## src/rtl/jk_ff_monitor_pkg.sv

```systemverilog
// Shared definitions for the JK flop monitor and predictor.
// Provides the FSM state encoding, the JK drive codes and the JK next-state rule.
// Contents: state_e, JK_* constants, jk_next().
package jk_ff_monitor_pkg;

  typedef enum logic [1:0] {
    ST_IDLE  = 2'd0,
    ST_SYNC  = 2'd1,
    ST_TRACK = 2'd2
  } state_e;

  localparam logic [1:0] JK_HOLD   = 2'b00;
  localparam logic [1:0] JK_RESET  = 2'b01;
  localparam logic [1:0] JK_SET    = 2'b10;
  localparam logic [1:0] JK_TOGGLE = 2'b11;

  // Next q of a JK flop given its present q and the {j,k} drive.
  function automatic logic jk_next(input logic q, input logic [1:0] jk);
    logic nq;
    nq = q;
    case (jk)
      JK_HOLD:   nq = q;
      JK_RESET:  nq = 1'b0;
      JK_SET:    nq = 1'b1;
      JK_TOGGLE: nq = ~q;
      default:   nq = q;
    endcase
    return nq;
  endfunction

endpackage

```

## src/rtl/jk_ff_monitor_predict.sv

```systemverilog
// Combinational JK next-state predictor, reusable by other JK-based checkers.
// Ports: i_q_r/i_j_r/i_k_r = previously captured q, j, k; o_exp_q = predicted q.
// Zero latency, no flow control.
module jk_predict
  import jk_ff_monitor_pkg::*;
(
  input  logic i_q_r,
  input  logic i_j_r,
  input  logic i_k_r,
  output logic o_exp_q
);

  assign o_exp_q = jk_next(i_q_r, {i_j_r, i_k_r});

endmodule

```

## src/rtl/jk_ff_monitor.sv

```systemverilog
// Observer for a JK flop: captures j/k/q each cycle, predicts the next q and
// counts mismatches (saturating), raising a sticky fault at ERR_LIMIT errors.
// Ports: i_clk, i_rst (sync, active-high), i_en, i_clear, i_j, i_k, i_q in;
//        o_locked, o_exp_q, o_mismatch, o_err_cnt, o_sample_cnt, o_fault out.
module jk_ff_monitor
  import jk_ff_monitor_pkg::*;
#(
  parameter int CNT_W     = 8,
  parameter int ERR_LIMIT = 1
) (
  input  logic             i_clk,
  input  logic             i_rst,
  input  logic             i_en,
  input  logic             i_clear,
  input  logic             i_j,
  input  logic             i_k,
  input  logic             i_q,
  output logic             o_locked,
  output logic             o_exp_q,
  output logic             o_mismatch,
  output logic [CNT_W-1:0] o_err_cnt,
  output logic [CNT_W-1:0] o_sample_cnt,
  output logic             o_fault
);

  localparam logic [CNT_W-1:0] CNT_MAX = {CNT_W{1'b1}};
  localparam logic [CNT_W-1:0] LIMIT   = CNT_W'(ERR_LIMIT);
  localparam logic [CNT_W-1:0] ONE     = CNT_W'(1);

  state_e           r_state;
  logic             r_j;
  logic             r_k;
  logic             r_q;
  logic             r_locked;
  logic             r_mismatch;
  logic [CNT_W-1:0] r_err_cnt;
  logic [CNT_W-1:0] r_sample_cnt;
  logic             r_fault;

  logic             w_exp_q;
  logic             w_miss;
  logic [CNT_W-1:0] w_err_inc;
  logic [CNT_W-1:0] w_samp_inc;

  jk_predict u_predict (
    .i_q_r   (r_q),
    .i_j_r   (r_j),
    .i_k_r   (r_k),
    .o_exp_q (w_exp_q)
  );

  assign w_miss     = (i_q != w_exp_q);
  assign w_err_inc  = (r_err_cnt == CNT_MAX) ? r_err_cnt : r_err_cnt + ONE;
  assign w_samp_inc = (r_sample_cnt == CNT_MAX) ? r_sample_cnt : r_sample_cnt + ONE;

  always_ff @(posedge i_clk) begin
    if (i_rst) begin
      r_state      <= ST_IDLE;
      r_j          <= 1'b0;
      r_k          <= 1'b0;
      r_q          <= 1'b0;
      r_locked     <= 1'b0;
      r_mismatch   <= 1'b0;
      r_err_cnt    <= '0;
      r_sample_cnt <= '0;
      r_fault      <= 1'b0;
    end else begin
      r_mismatch <= 1'b0;
      if (i_clear) begin
        // Clear wins over any compare this cycle; the next capture re-locks.
        r_err_cnt    <= '0;
        r_sample_cnt <= '0;
        r_fault      <= 1'b0;
        r_locked     <= 1'b0;
        r_state      <= i_en ? ST_SYNC : ST_IDLE;
      end else if (!i_en) begin
        r_locked <= 1'b0;
        r_state  <= ST_IDLE;
      end else begin
        case (r_state)
          ST_IDLE: r_state <= ST_SYNC;
          ST_SYNC: begin
            r_j      <= i_j;
            r_k      <= i_k;
            r_q      <= i_q;
            r_locked <= 1'b1;
            r_state  <= ST_TRACK;
          end
          ST_TRACK: begin
            r_sample_cnt <= w_samp_inc;
            if (w_miss) begin
              r_mismatch <= 1'b1;
              r_err_cnt  <= w_err_inc;
              if (w_err_inc >= LIMIT) r_fault <= 1'b1;
            end
            // Reload from the observed q so a single bad cycle counts once.
            r_j <= i_j;
            r_k <= i_k;
            r_q <= i_q;
          end
          default: r_state <= ST_IDLE;
        endcase
      end
    end
  end

  assign o_locked     = r_locked;
  assign o_exp_q      = w_exp_q;
  assign o_mismatch   = r_mismatch;
  assign o_err_cnt    = r_err_cnt;
  assign o_sample_cnt = r_sample_cnt;
  assign o_fault      = r_fault;

endmodule
```

## config.mk

```make
export PLATFORM = asap7
export DESIGN_NAME = jk_ff_monitor
export DESIGN_NICKNAME = d
export VERILOG_FILES = /design/src/rtl/jk_ff_monitor_pkg.sv /design/src/rtl/jk_ff_monitor_predict.sv /design/src/rtl/jk_ff_monitor.sv
export SDC_FILE = /design/constraint.sdc
export NUM_CORES = 1
export LEC_CHECK = 0
export CORE_MARGIN = 1.2
export CORE_UTILIZATION = 45
export CORNER = WC
export DETAILED_ROUTE_END_ITERATION = 12
export DONT_BUFFER_PORTS = 1
export GPL_TIMING_DRIVEN = 0
export PLACE_DENSITY = 0.66
export RECOVER_POWER = 25
export SYNTH_ARGS = -nofsm -noshare
export SYNTH_HDL_FRONTEND = slang
export SYNTH_SLANG_ARGS = --single-unit
```

## constraint.sdc

```tcl
# times in ps, capacitances in fF
create_clock -name i_clk -period 540 [get_ports i_clk]
set_clock_uncertainty 15 [all_clocks]
set_input_delay 108 -clock i_clk [delete_from_list [all_inputs] [get_ports i_clk]]
set_output_delay 108 -clock i_clk [all_outputs]
set_load 2 [all_outputs]
```

**Word level (Yosys, flattened, before mapping)**

Cells that the tools add are included.

- Bits in registers: 24
- Input bits: 7
- Output and inout port bits: 20
- Logic and storage cells: 43

- $add $sub $neg: 2
- Magnitude comparators: 1
- Equal/unequal tests: 9
- Multiplexer cells: 7
- Bitwise operators: 5
- Reductions and logical operators: 10

Operator list:

| cell | count |
|---|---|
| adder 8 x 1 -> 8 bit (second input constant) | 2 |
| equality test 8 bit (second input constant) | 2 |
| AND reduction 3 bit | 3 |
| greater-or-equal comparator 8 x 1 -> 1 bit (second input constant) | 1 |
| 2-to-1 mux 8 bit | 1 |
| equality test 2 bit (second input constant) | 3 |
| one-hot mux 2 bit (3 select lines) | 1 |
| inverter 1 bit | 5 |
| equality test 2 x 1 -> 1 bit (second input constant) | 2 |
| zero test 2 bit | 2 |
| 2-to-1 mux 2 bit | 2 |
| one-hot mux 1 bit (4 select lines) | 1 |
| AND reduction 4 bit | 1 |
| OR reduction 2 bit | 2 |
| OR reduction 4 bit | 1 |
| inequality test 3 bit (second input constant) | 1 |
| OR reduction 3 bit | 1 |
| 2-to-1 mux 1 bit | 2 |
| inequality test 1 bit | 1 |

**Longest topological paths before layout**

Gate-level depths: netlist (run 1).

- Word-level depth: 4
- Depth in mapped cells: 7
- Depth with buffers taken out: 5

**Modules after synthesis**

From an unflattened synthesis (run 1), not the netlist that was laid out.

- Cells, all modules: 144
- Area total of the unflattened synthesis: 17.744 µm²

Modules (own cells, without submodules):

| module | instances | cells an instance | area an instance (µm²) |
|---|---|---|---|
| jk_ff_monitor | 1 | 141 | 17.423 |
| jk_predict | 1 | 3 | 0.321 |

**Worst setup path after synthesis (run 1)**

Ideal clock, no wire load.

- Path kind: reg-to-reg
- Start point: register r_err_cnt[0], in the netlist o_err_cnt[0]
- End point: register r_err_cnt[6], in the netlist o_err_cnt[6]
- Arrival: 409.8 ps
- Path slack: 107.2 ps
- Stages on the path, launching flop included: 8
- Path buffers: 2
- Clock period less this slack: 432.8 ps
- Cell sequence: DFFHQNx1 -> BUFx6f -> OR3x2 -> OR3x1 -> OR2x2 -> OR3x1 -> OA211x2 -> BUFx6f

- Longest elaborated chain between the ends: 2

RTL lines:

| item | RTL line | text |
|---|---|---|
| start: declaration | jk_ff_monitor.sv:36 | `logic [CNT_W-1:0] r_err_cnt;` |
| start signal: assignment | jk_ff_monitor.sv:93 | `r_err_cnt <= w_err_inc;` |
| adder 8 x 1 -> 8 bit / equality test 8 bit (equally long branches) | jk_ff_monitor.sv:53 | `assign w_err_inc = (r_err_cnt == CNT_MAX) ? r_err_cnt : r_err_cnt + ONE;` |
| 2-to-1 mux 8 bit * | jk_ff_monitor.sv:53 |  |

Every way passes the cells marked *; elsewhere a longest branch is shown, timed or not.
A chain may end at the register's enable or synchronous reset.

**Final worst setup path (run 1)**

- Start point: register r_err_cnt[1], in the netlist o_err_cnt[1]
- End point: register r_err_cnt[6], in the netlist o_err_cnt[6]

Same word-level chain as after synthesis.

==> results.tsv, run 1 <==
stage	metric	value	unit
global_route	grt-ovfl-total	0	
die	die-area	73.8	um^2
synthesis	synth_compound_area_share	15.7	%
routing	drtPass1Iterations	2	
timing	setup_viol	0	
die	start_util	47.5	%
clock_network	cts.sinks	24	
synthesis	synthXorXnorAreaFrac	1.86	%
routing	post-route-drc-count	0	
synthesis	synth_cell_types	21	
clock_network	path_clk_slew	58	ps
critical_path	arrival	511	ps
global_route	grt_first_pass_wirelength	456	um
timing	worst_slew_pin_slew	92.4	ps
place	placed_area	18.5	um^2
power_and_ir_drop	switching_share	22.1	%
run_status	status	finished, final reports clean	
place	place_inst	186	
cells_and_area	nets	155	
timing	rsz0062_at_grt	false	
timing	fin_crit	451	ps
cells_and_area	fin_area	18.8	um^2
job	drv_cap	0	
global_route	grt_pass1_vias	1080	
timing	setup_tns	0	ps
synthesis	synth_area	17.2	um^2
place	port-buffer-count	0	
critical_path	cp-start-kind	flip-flop	
synthesis	yosysWarnings	1	
place	dp_hpwl	216	um
power_and_ir_drop	p_leak	231	nW
synthesis	synthSimpleGateAreaFrac	28.5	%
die	coreArea	36.2	um^2
timing	clock.fmax	2220	MHz
critical_path	crit_fanout	5	
clock_network	cts_tree	built	
routing	via_per_inst	6.02	
clock_network	root_buffer	BUFx2	
timing	holdWs	9.14	ps
die	io_pins	27	
power_and_ir_drop	seqPwrFrac	68.1	%
cells_and_area	final_cells	190	
critical_path	crit_type	flip-flop to flip-flop	
timing	hold_viol	0	
clock_network	htree_levels	1	
power_and_ir_drop	pwr-share-comb	6.0	%
critical_path	required	601	ps
power_and_ir_drop	ir_worst_vdd	0.00105	V
routing	final_antenna_net_count	0	
cells_and_area	postLayoutCoreUtil	51.9	%
synthesis	syn-num-nets	149	
routing	totalWireLength	273	um
clock_network	clk-insertion-delay-late	71	ps
synthesis	synth-adder-area-share	0	%
timing	final_max_slew_viol_count	0	
synthesis	ys_seq_elements	24	
cells_and_area	syn2layout_area_growth	9.13	%
power_and_ir_drop	switchingPower	0.0136	mW
timing	fin_crit_sh	83.5	%
global_route	grt_usage	4.69	%
timing	slew-limit-headroom	71.1	%
synthesis	avgSynthCellArea	0.121	um^2
die	rows	22	
clock_network	cts_buffers	3	
die	die_w	8.59	um
hold_path	hp-class	input pin to flip-flop	
power_and_ir_drop	power.density	3280	mW/mm^2
place	gp_congestion	0.478	
routing	vias	1143	
synthesis	seq_area_frac_synth	40.6	%
power_and_ir_drop	clock_power_share	25.9	%
synthesis	synth_comb_area_leader	simple AND/OR/NAND/NOR gates	
cells_and_area	num_antenna_cells	0	
clock_network	cts_resized	0	
routing	drt_iter0_drc	13	
clock_network	cts_setup_buffers	0	
synthesis	syn_inst	142	
clock_network	cts_max_path_buffers	2	
die	die_h	8.59	um
critical_path	cp-end-kind	flip-flop	
cells_and_area	drive_above_1_share	25.3	%
power_and_ir_drop	p_int	0.0479	mW
global_route	grt_max_degree	13	
routing	wl_per_cell	1.44	um
-- cells in the mapped netlist, drive strengths merged --
library cell / instances / share of area, %
AND4: 1 / 0.59
BUF: 14 / 6.8
NAND2: 8 / 4.1
AOI21: 3 / 2.0
DFFHQN: 24 / 41
OR2: 2 / 1.0
NOR2: 8 / 4.1
AND2: 2 / 1.0
OR5: 1 / 0.68
OAI21: 7 / 4.7
AO21: 2 / 1.0
OR4: 6 / 3.6
AND3: 7 / 3.6
XNOR2: 2 / 1.9
INV: 26 / 6.6
OR3: 14 / 7.2
OA211: 9 / 6.1
NOR3: 3 / 2.8
OA21: 3 / 1.8
-- power groups by stage --
stage	clock network [mW]	logic (mW)	registers [mW]
after floorplan	0	0.00331	0.0438
after global placement	0	0.00358	0.0439
after detailed placement	0	0.00363	0.0439
after CTS	0.0167	0.00375	0.0421
after global routing	0.0179	0.00397	0.0421
final	0.0160	0.00370	0.0421
-- placed cells by master (no fill, tap or decap), types with 2 or more instances in the layout --
| master | synthesis | layout |
|---|---|---|
| INVx1 | 26 | 26 |
| DFFHQNx1 | 24 | 24 |
| BUFx2 | 12 | 16 |
| OR3x1 | 13 | 13 |
| OA211x2 | 9 | 9 |
| NOR2x1 | 8 | 8 |
| NAND2x1 | 8 | 8 |
| AND3x1 | 7 | 7 |
| OAI21x1 | 7 | 7 |
| OR4x1 | 6 | 6 |
| OA21x2 | 3 | 3 |
| NOR3x1 | 3 | 3 |
| AOI21x1 | 3 | 3 |
| BUFx6f | 2 | 2 |
| AND2x2 | 2 | 2 |
| XNOR2x2 | 2 | 2 |
| OR2x2 | 2 | 2 |
| AO21x1 | 2 | 2 |
-- flip-flops by register name, summed over array words and instances (netlist names) --
name	flops
r_q	1
o_fault	1
o_mismatch	1
r_j	1
o_locked	1
r_state	2
o_sample_cnt	8
r_k	1
o_err_cnt	8
-- path summary, 6_finish.rpt --
path                 from            to  slack [ps]  cells past startpoint
max          o_err_cnt[1]  o_err_cnt[6]          89                      6
min                  i_en    r_state[0]           9                      1
max reg2reg  o_err_cnt[1]  o_err_cnt[6]          89                      6
min reg2reg       o_fault       o_fault          62                      1
-- layout make-up --
class	instances	area [um^2]
multi-input combinational	78	7.93
timing repair buffer	1	0.0729
sequential	24	7.00
tap	44	1.28
buffer	14	1.17
fill	203	17.4
inverter	26	1.14
clock buffer	3	0.219
-- kinds of logic (layout without fill, tap and decap cells) --
logic type	after synthesis	count (layout)
compound gates	24	24
xor+xnor	2	2
buf+inv	40	44
flops	24	24
simple gates	52	52
-- per-stage QoR --
| stage | power [mW] | setup slack [ps] |
|---|---|---|
| finish | 0.0617 | 89.1 |
| global route | 0.0640 | 71.9 |
| CTS | 0.0626 | 88.5 |
| detailed placement | 0.0475 | 86.5 |
| global placement | 0.0474 | 86.1 |
| floorplan | 0.0471 | 107 |
-- worst max-delay path, stage by stage (launching register included) --
cell and delay, ps:
DFFHQNx1 117, OR3x2 78, OR3x1 63, OR2x2 49, OR3x1 53, OA211x2 54
BUFx6f 27
-- per-layer routing --
layer	routed length [um]	part of all wire, %	global-route usage (%)
M6	0	0	0
M7	0	0	0
M2	109	40	10.4
M4	28	10	2.45
M3	121	44	8.19
M5	14	5.1	1.99
-- repair_timing --
action	4_1_cts	5_1_grt
endpoints found under the setup margin	0	0
hold endpoints to repair	1	0
hold buffers	1	0
Note: power is estimated with default switching activity, not from simulation.
==> run 2: changes to the inputs <==
--- a/config.mk
+++ b/config.mk
@@ -5,13 +5,14 @@
 export SDC_FILE = /design/constraint.sdc
 export NUM_CORES = 1
 export LEC_CHECK = 0
+export ABC_AREA = 1
 export CORE_MARGIN = 1.2
 export CORE_UTILIZATION = 45
 export CORNER = WC
 export DETAILED_ROUTE_END_ITERATION = 12
 export DONT_BUFFER_PORTS = 1
 export GPL_TIMING_DRIVEN = 0
-export PLACE_DENSITY = 0.66
+export PLACE_DENSITY = 0.68
 export RECOVER_POWER = 25
 export SYNTH_ARGS = -nofsm -noshare
 export SYNTH_HDL_FRONTEND = slang
==> constraint.sdc (replaced) <==
# times in ps, capacitances in fF
create_clock -name i_clk -period 395 [get_ports i_clk]
set_clock_uncertainty 15 [all_clocks]
set_input_delay 79 -clock i_clk [delete_from_list [all_inputs] [get_ports i_clk]]
set_output_delay 79 -clock i_clk [all_outputs]
set_load 2 [all_outputs]
==> results.tsv, run 2 <==
stage	metric	value	unit	change
global_route	grt-ovfl-total	0		unchanged
run_status	status	finished, final reports clean		
critical_path	crit_chain	NOR2x2 -> NAND2x1 -> OAI21x1 -> INVx4 -> NAND2x2 -> NAND2x1 -> NOR2x2		
routing	totalWireLength	329	um	+21%
cells_and_area	multiInputGateArea	12.1	um^2	+53%
synthesis	seq_area_frac_synth	32.2	%	-8.4 points
critical_path	cpMaxStageDelayCell	DFFHQNx1		
die	io_pins	27		unchanged
cells_and_area	fill_cells	252		+24%
power_and_ir_drop	power.density	3930	mW/mm^2	+20%
timing	clock.fmax	2670	MHz	+20%
critical_path	rr_worst_depth	7		+1
clock_network	cts_max_path_buffers	2		unchanged
power_and_ir_drop	p_int	0.0703	mW	+47%
routing	via_per_inst	5.72		-4.8%
critical_path	crit_fanout	6		+1
place	dp_hpwl	278	um	+29%
timing	fin_crit	375	ps	-76.1 ps
power_and_ir_drop	ir_worst_vdd	0.00101	V	-3.4%
die	coreArea	46.3	um^2	+28%
clock_network	clk-insertion-delay-late	73	ps	+2 ps
critical_path	critPathTopFamily	simple AND/OR/NAND/NOR gates		
global_route	grt_pass1_vias	1352		+25%
synthesis	synthTopCellsByArea	DFFHQNx1 (32%), AOI21x1 (8.1%), NOR2x2 (7.4%)		
synthesis	synth_top_cell_area_share	32.2	%	-8.4 points
clock_network	cts.sinks	24		unchanged
routing	drtPass1Iterations	2		unchanged
global_route	grt_usage	4.89	%	+0.20 points
power_and_ir_drop	switchingPower	0.0220	mW	+61%
timing	setup_viol	0		unchanged
synthesis	syn-num-nets	184		+23%
clock_network	cts_buffers	3		unchanged
critical_path	required	433	ps	-167 ps
cells_and_area	seqCellArea	7.00	um^2	unchanged
routing	final_antenna_net_count	0		unchanged
cells_and_area	mostFrequentLayoutCells	INVx1 (30), DFFHQNx1 (24), NOR2x1 (18)		
critical_path	crit_type	flip-flop to flip-flop		
synthesis	synth.most_common_cell	INVx1		
synthesis	syn_inst	177		+25%
die	die_w	9.35	um	+8.8%
timing	final_max_slew_viol_count	0		unchanged
cells_and_area	drive_above_1_share	27.5	%	+2.1 points
routing	wl_per_cell	1.42	um	-1.3%
timing	rsz0062_at_grt	false		
die	rows	25		+14%
synthesis	ys.flop_type	DFFHQNx1		
routing	post-route-drc-count	0		unchanged
clock_network	htree_levels	1		unchanged
global_route	grt_max_degree	14		+1
cells_and_area	final_common_cell	INVx1		
synthesis	ys_async_sr_fraction	0	%	unchanged
place	gp_congestion	0.523		+9.5%
die	die_h	9.35	um	+8.8%
routing	vias	1328		+16%
critical_path	cp-end-kind	flip-flop		
synthesis	synth_commonest_cells	INVx1 (30), DFFHQNx1 (24), NOR2x1 (18)		
synthesis	synth_area	21.7	um^2	+26%
power_and_ir_drop	p_leak	279	nW	+21%
timing	setup_ws	20.2	ps	-68.9 ps
timing	worst_slew_pin_slew	104	ps	+12.0 ps
critical_path	critical_path_depth	7		+1
synthesis	yosysWarnings	1		unchanged
timing	setup_tns	0	ps	unchanged
synthesis	ys_seq_elements	24		unchanged
synthesis	synth_area_leader_cell	DFFHQNx1		
timing	fin_crit_sh	94.9	%	+11 points
clock_network	cts_tree	built		
cells_and_area	num_antenna_cells	0		unchanged
critical_path	path_buf_inv	1		unchanged
hold_path	hp-class	input pin to flip-flop		
power_and_ir_drop	pwr-share-comb	9.3	%	+3.3 points
power_and_ir_drop	clock_power_share	28.5	%	+2.6 points
timing	hold_viol	0		unchanged
synthesis	synth_cell_types	26		+24%
global_route	grt_first_pass_wirelength	566	um	+24%
die	die-area	87.3	um^2	+18%
place	post-place-ws	28.5	ps	-58.0 ps
hold_path	hold_depth	3		+2
critical_path	arrival	413	ps	-98 ps
clock_network	path_clk_slew	61	ps	+3 ps
power_and_ir_drop	seqPwrFrac	62.2	%	-5.9 points
routing	drt_iter0_drc	18		+5
timing	slew-limit-headroom	67.4	%	-3.8 points
cells_and_area	syn2layout_area_growth	8.59	%	
cells_and_area	nets	190		+23%
job	drv_cap	0		unchanged
critical_path	max_stage_delay	122	ps	+5 ps
critical_path	cp-start-kind	flip-flop		
die	start_util	46.9	%	-0.65 points
synthesis	avgSynthCellArea	0.123	um^2	+1.1%
clock_network	root_buffer	BUFx2		
place	port-buffer-count	0		unchanged
power_and_ir_drop	switching_share	23.8	%	+1.7 points
-- run 2: final cells by class --
| type | instances | area share, % |
|---|---|---|
| flip-flops and latches | 24 | 29.7 |
| multi-input cells | 112 | 51.5 |
| inverters | 35 | 7.30 |
| well taps | 50 | 6.18 |
| plain buffers | 6 | 3.59 |
| clock buffers | 4 | 1.42 |
| repair buffers | 1 | 0.309 |
-- run 2: worst paths after layout --
path	to	slack, ps	startpoint
worst min register to register	o_sample_cnt[2]	81	o_sample_cnt[2]
worst max-delay path	o_sample_cnt[1]	20	o_sample_cnt[4]
worst min-delay path	r_j	6	i_j
worst max register to register	o_sample_cnt[1]	20	o_sample_cnt[4]
-- run 2: cells by family (layout without fill, tap and decap cells) --
logic type	count (synthesis)	after routing	share of synthesized area, %
AO/OA/AOI/OAI	47	47	23.8
XOR/XNOR	2	2	1.48
buffers and inverters	41	46	11.8
flip-flops	24	24	32.2
AND/OR/NAND/NOR	63	63	30.7
-- run 2: timing repair --
action | 4_1_cts | 5_1_grt
setup buffers | 0 | 0
endpoints found under the hold margin | 1 | 0
resized for setup | 0 | 0
hold buffers | 1 | 0
-- run 2: tightest hold or removal path, delay by kind of cell --
kind            cells  cell delay [ps]
compound gates      2               36
buf+inv             1                9
-- run 2: power groups by stage --
stage               registers [mW]  logic [mW]  clock network [mW]
finish                      0.0576     0.00864              0.0264
global route                0.0577     0.00908              0.0285
global placement            0.0600     0.00850                   0
detailed placement          0.0600     0.00857                   0
CTS                         0.0576     0.00873              0.0272
floorplan                   0.0599     0.00794                   0
-- run 2: metal layers --
metal / global-route usage (%) / wire [um]
M2: 9.80 / 127
M3: 9.94 / 151
M4: 2.61 / 35
M5: 1.36 / 14
M6: 0 / 0
M7: 0 / 0
-- run 2: through the flow --
stage | area [um^2] | std cells | utilization [%] | total power, mW | hold WS, ps
floorplan | 21.7 | 177 | - | 0.0679 | 67.9
global placement | 23.2 | 227 | 50.0 | 0.0685 | 68.8
detailed placement | 23.2 | 227 | 50.0 | 0.0686 | 68.7
CTS | 23.6 | 232 | 50.9 | 0.0935 | 2.80
global route | 23.6 | 232 | 50.9 | 0.0952 | 0.318
finish | 23.6 | 232 | 50.9 | 0.0926 | 5.56
==> run 3: changes to the inputs <==
--- a/config.mk
+++ b/config.mk
@@ -6,7 +6,6 @@
 export NUM_CORES = 1
 export LEC_CHECK = 0
 export ABC_AREA = 1
-export CORE_MARGIN = 1.2
 export CORE_UTILIZATION = 45
 export CORNER = WC
 export DETAILED_ROUTE_END_ITERATION = 12
==> results.tsv, run 3 (synthesis results as in run 2) <==
stage	metric	value	unit	change
run_status	status	finished, final reports clean		
place	dp_hpwl	275	um	-1.1%
timing	clock.fmax	2640	MHz	-1.0%
routing	wl_per_cell	1.43	um	+0.99%
routing	post-route-drc-count	0		unchanged
clock_network	cts.sinks	24		unchanged
cells_and_area	syn2layout_area_growth	9.74	%	
timing	worst_slew_pin_slew	104	ps	-0.395 ps
critical_path	cp-end-kind	flip-flop		
clock_network	cts_buffers	3		unchanged
power_and_ir_drop	power	0.0915	mW	-1.1%
routing	totalWireLength	338	um	+2.7%
cells_and_area	postLayoutCoreUtil	51.1	%	+0.13 points
timing	rsz0062_at_grt	false		
global_route	grt-ovfl-total	0		unchanged
die	io_pins	27		unchanged
timing	fin_crit	379	ps	+3.89 ps
critical_path	cp-start-kind	flip-flop		
timing	hold_viol	0		unchanged
place	placed_area	23.2	um^2	unchanged
cells_and_area	final_cells	236		+1.7%
critical_path	crit_type	flip-flop to flip-flop		
clock_network	cts_setup_buffers	0		unchanged
routing	via_per_inst	5.64		-1.5%
critical_path	arrival	417	ps	+4 ps
global_route	grt_first_pass_wirelength	570	um	+0.71%
critical_path	crit_fanout	6		unchanged
clock_network	root_buffer	BUFx2		
cells_and_area	drive_above_1_share	29.0	%	+1.6 points
routing	drtPass1Iterations	2		unchanged
die	die_h	8.95	um	-4.3%
power_and_ir_drop	power.density	3840	mW/mm^2	-2.2%
clock_network	path_clk_slew	67	ps	+6 ps
clock_network	cts_max_path_buffers	2		unchanged
place	place_inst	227		unchanged
cells_and_area	nets	194		+2.1%
hold_path	hp-class	input pin to flip-flop		
cells_and_area	fin_area	23.8	um^2	+1.1%
timing	setup_ws	16.3	ps	-3.89 ps
routing	drt_iter0_drc	11		-7
timing	slew-limit-headroom	67.5	%	+0.12 points
power_and_ir_drop	ir_worst_vdd	0.00107	V	+5.9%
die	die_w	8.95	um	-4.3%
critical_path	required	433	ps	about the same
global_route	grt_pass1_vias	1370		+1.3%
place	post-place-ws	30.6	ps	+2.14 ps
place	gp_congestion	0.504		-3.7%
job	drv_cap	0		unchanged
power_and_ir_drop	p_leak	283	nW	+1.5%
place	port-buffer-count	0		unchanged
timing	setup_viol	0		unchanged
global_route	grt_usage	5.59	%	+0.70 points
timing	fin_crit_sh	95.9	%	+0.99 points
clock_network	htree_levels	1		unchanged
routing	final_antenna_net_count	0		unchanged
cells_and_area	mostFrequentLayoutCells	INVx1 (30), DFFHQNx1 (24), NOR2x1 (18)		
global_route	grt_max_degree	15		+1
die	start_util	46.5	%	-0.37 points
timing	final_max_slew_viol_count	0		unchanged
die	coreArea	46.7	um^2	+0.79%
cells_and_area	num_antenna_cells	0		unchanged
die	rows	25		unchanged
clock_network	cts_tree	built		
cells_and_area	final_common_cell	INVx1		
timing	setup_tns	0	ps	unchanged
routing	vias	1330		+0.15%
timing	holdWs	9.94	ps	+4.38 ps
clock_network	clk-insertion-delay-late	75	ps	+2 ps
die	die-area	80.0	um^2	-8.4%
## run 3: cell count changes in the layout (fill, tap and decap cells not counted)
cell / before / now
BUFx2: 6 / 10
BUFx4f: 1 / 0
INVx3: 0 / 1
## run 3: timing repair
action                                 in CTS  in global routing
resized for setup                           0                  0
hold buffers                                4                  1
endpoints found under the hold margin       3                  1
## run 3: final cells by class
cell class / count / area, um^2
buffer: 6 / 0.846
inverter: 35 / 1.72
sequential: 24 / 7.00
clock inverter: 1 / 0.0729
fill: 269 / 22.8
clock buffer: 3 / 0.219
tap: 50 / 1.46
multi-input combinational: 112 / 12.1
timing repair buffer: 5 / 0.365
## run 3: worst max-delay path: stages (launching register included)
cell and delay (ps):
DFFHQNx1 123, NOR2x2 36, NAND2x1 26, OAI21x1 57, INVx4 34, NAND2x2 25, NAND2x1 23, NOR2x2 16
## run 3: power breakdown
part / switching (mW) / leakage (nW) / total [mW] / internal, mW
combinational: 0.00501 / 219 / 0.00920 / 0.00397
clock: 0.0176 / 3.89 / 0.0247 / 0.00709
sequential: 0.000588 / 60.7 / 0.0576 / 0.0569
## run 3: worst paths after layout
| kind | start | end | slack (ps) | cells past startpoint |
|---|---|---|---|---|
| setup / recovery | o_sample_cnt[4] | o_sample_cnt[1] | 16 | 7 |
| hold / removal | i_rst | r_q | 10 | 3 |
| setup reg to reg | o_sample_cnt[4] | o_sample_cnt[1] | 16 | 7 |
| hold reg to reg | o_sample_cnt[2] | o_sample_cnt[2] | 81 | 1 |
## run 3: per-layer routing
metal	part of all wire [%]	routed length (um)	up-vias	GRT usage (%)
M5	5.0	17	0	2.14
M4	6.5	22	20	1.94
M2	38	128	697	11.2
M3	50	169	45	11.9
M7	0	0	-	0
M1	-	-	568	-
M6	0	0	0	0
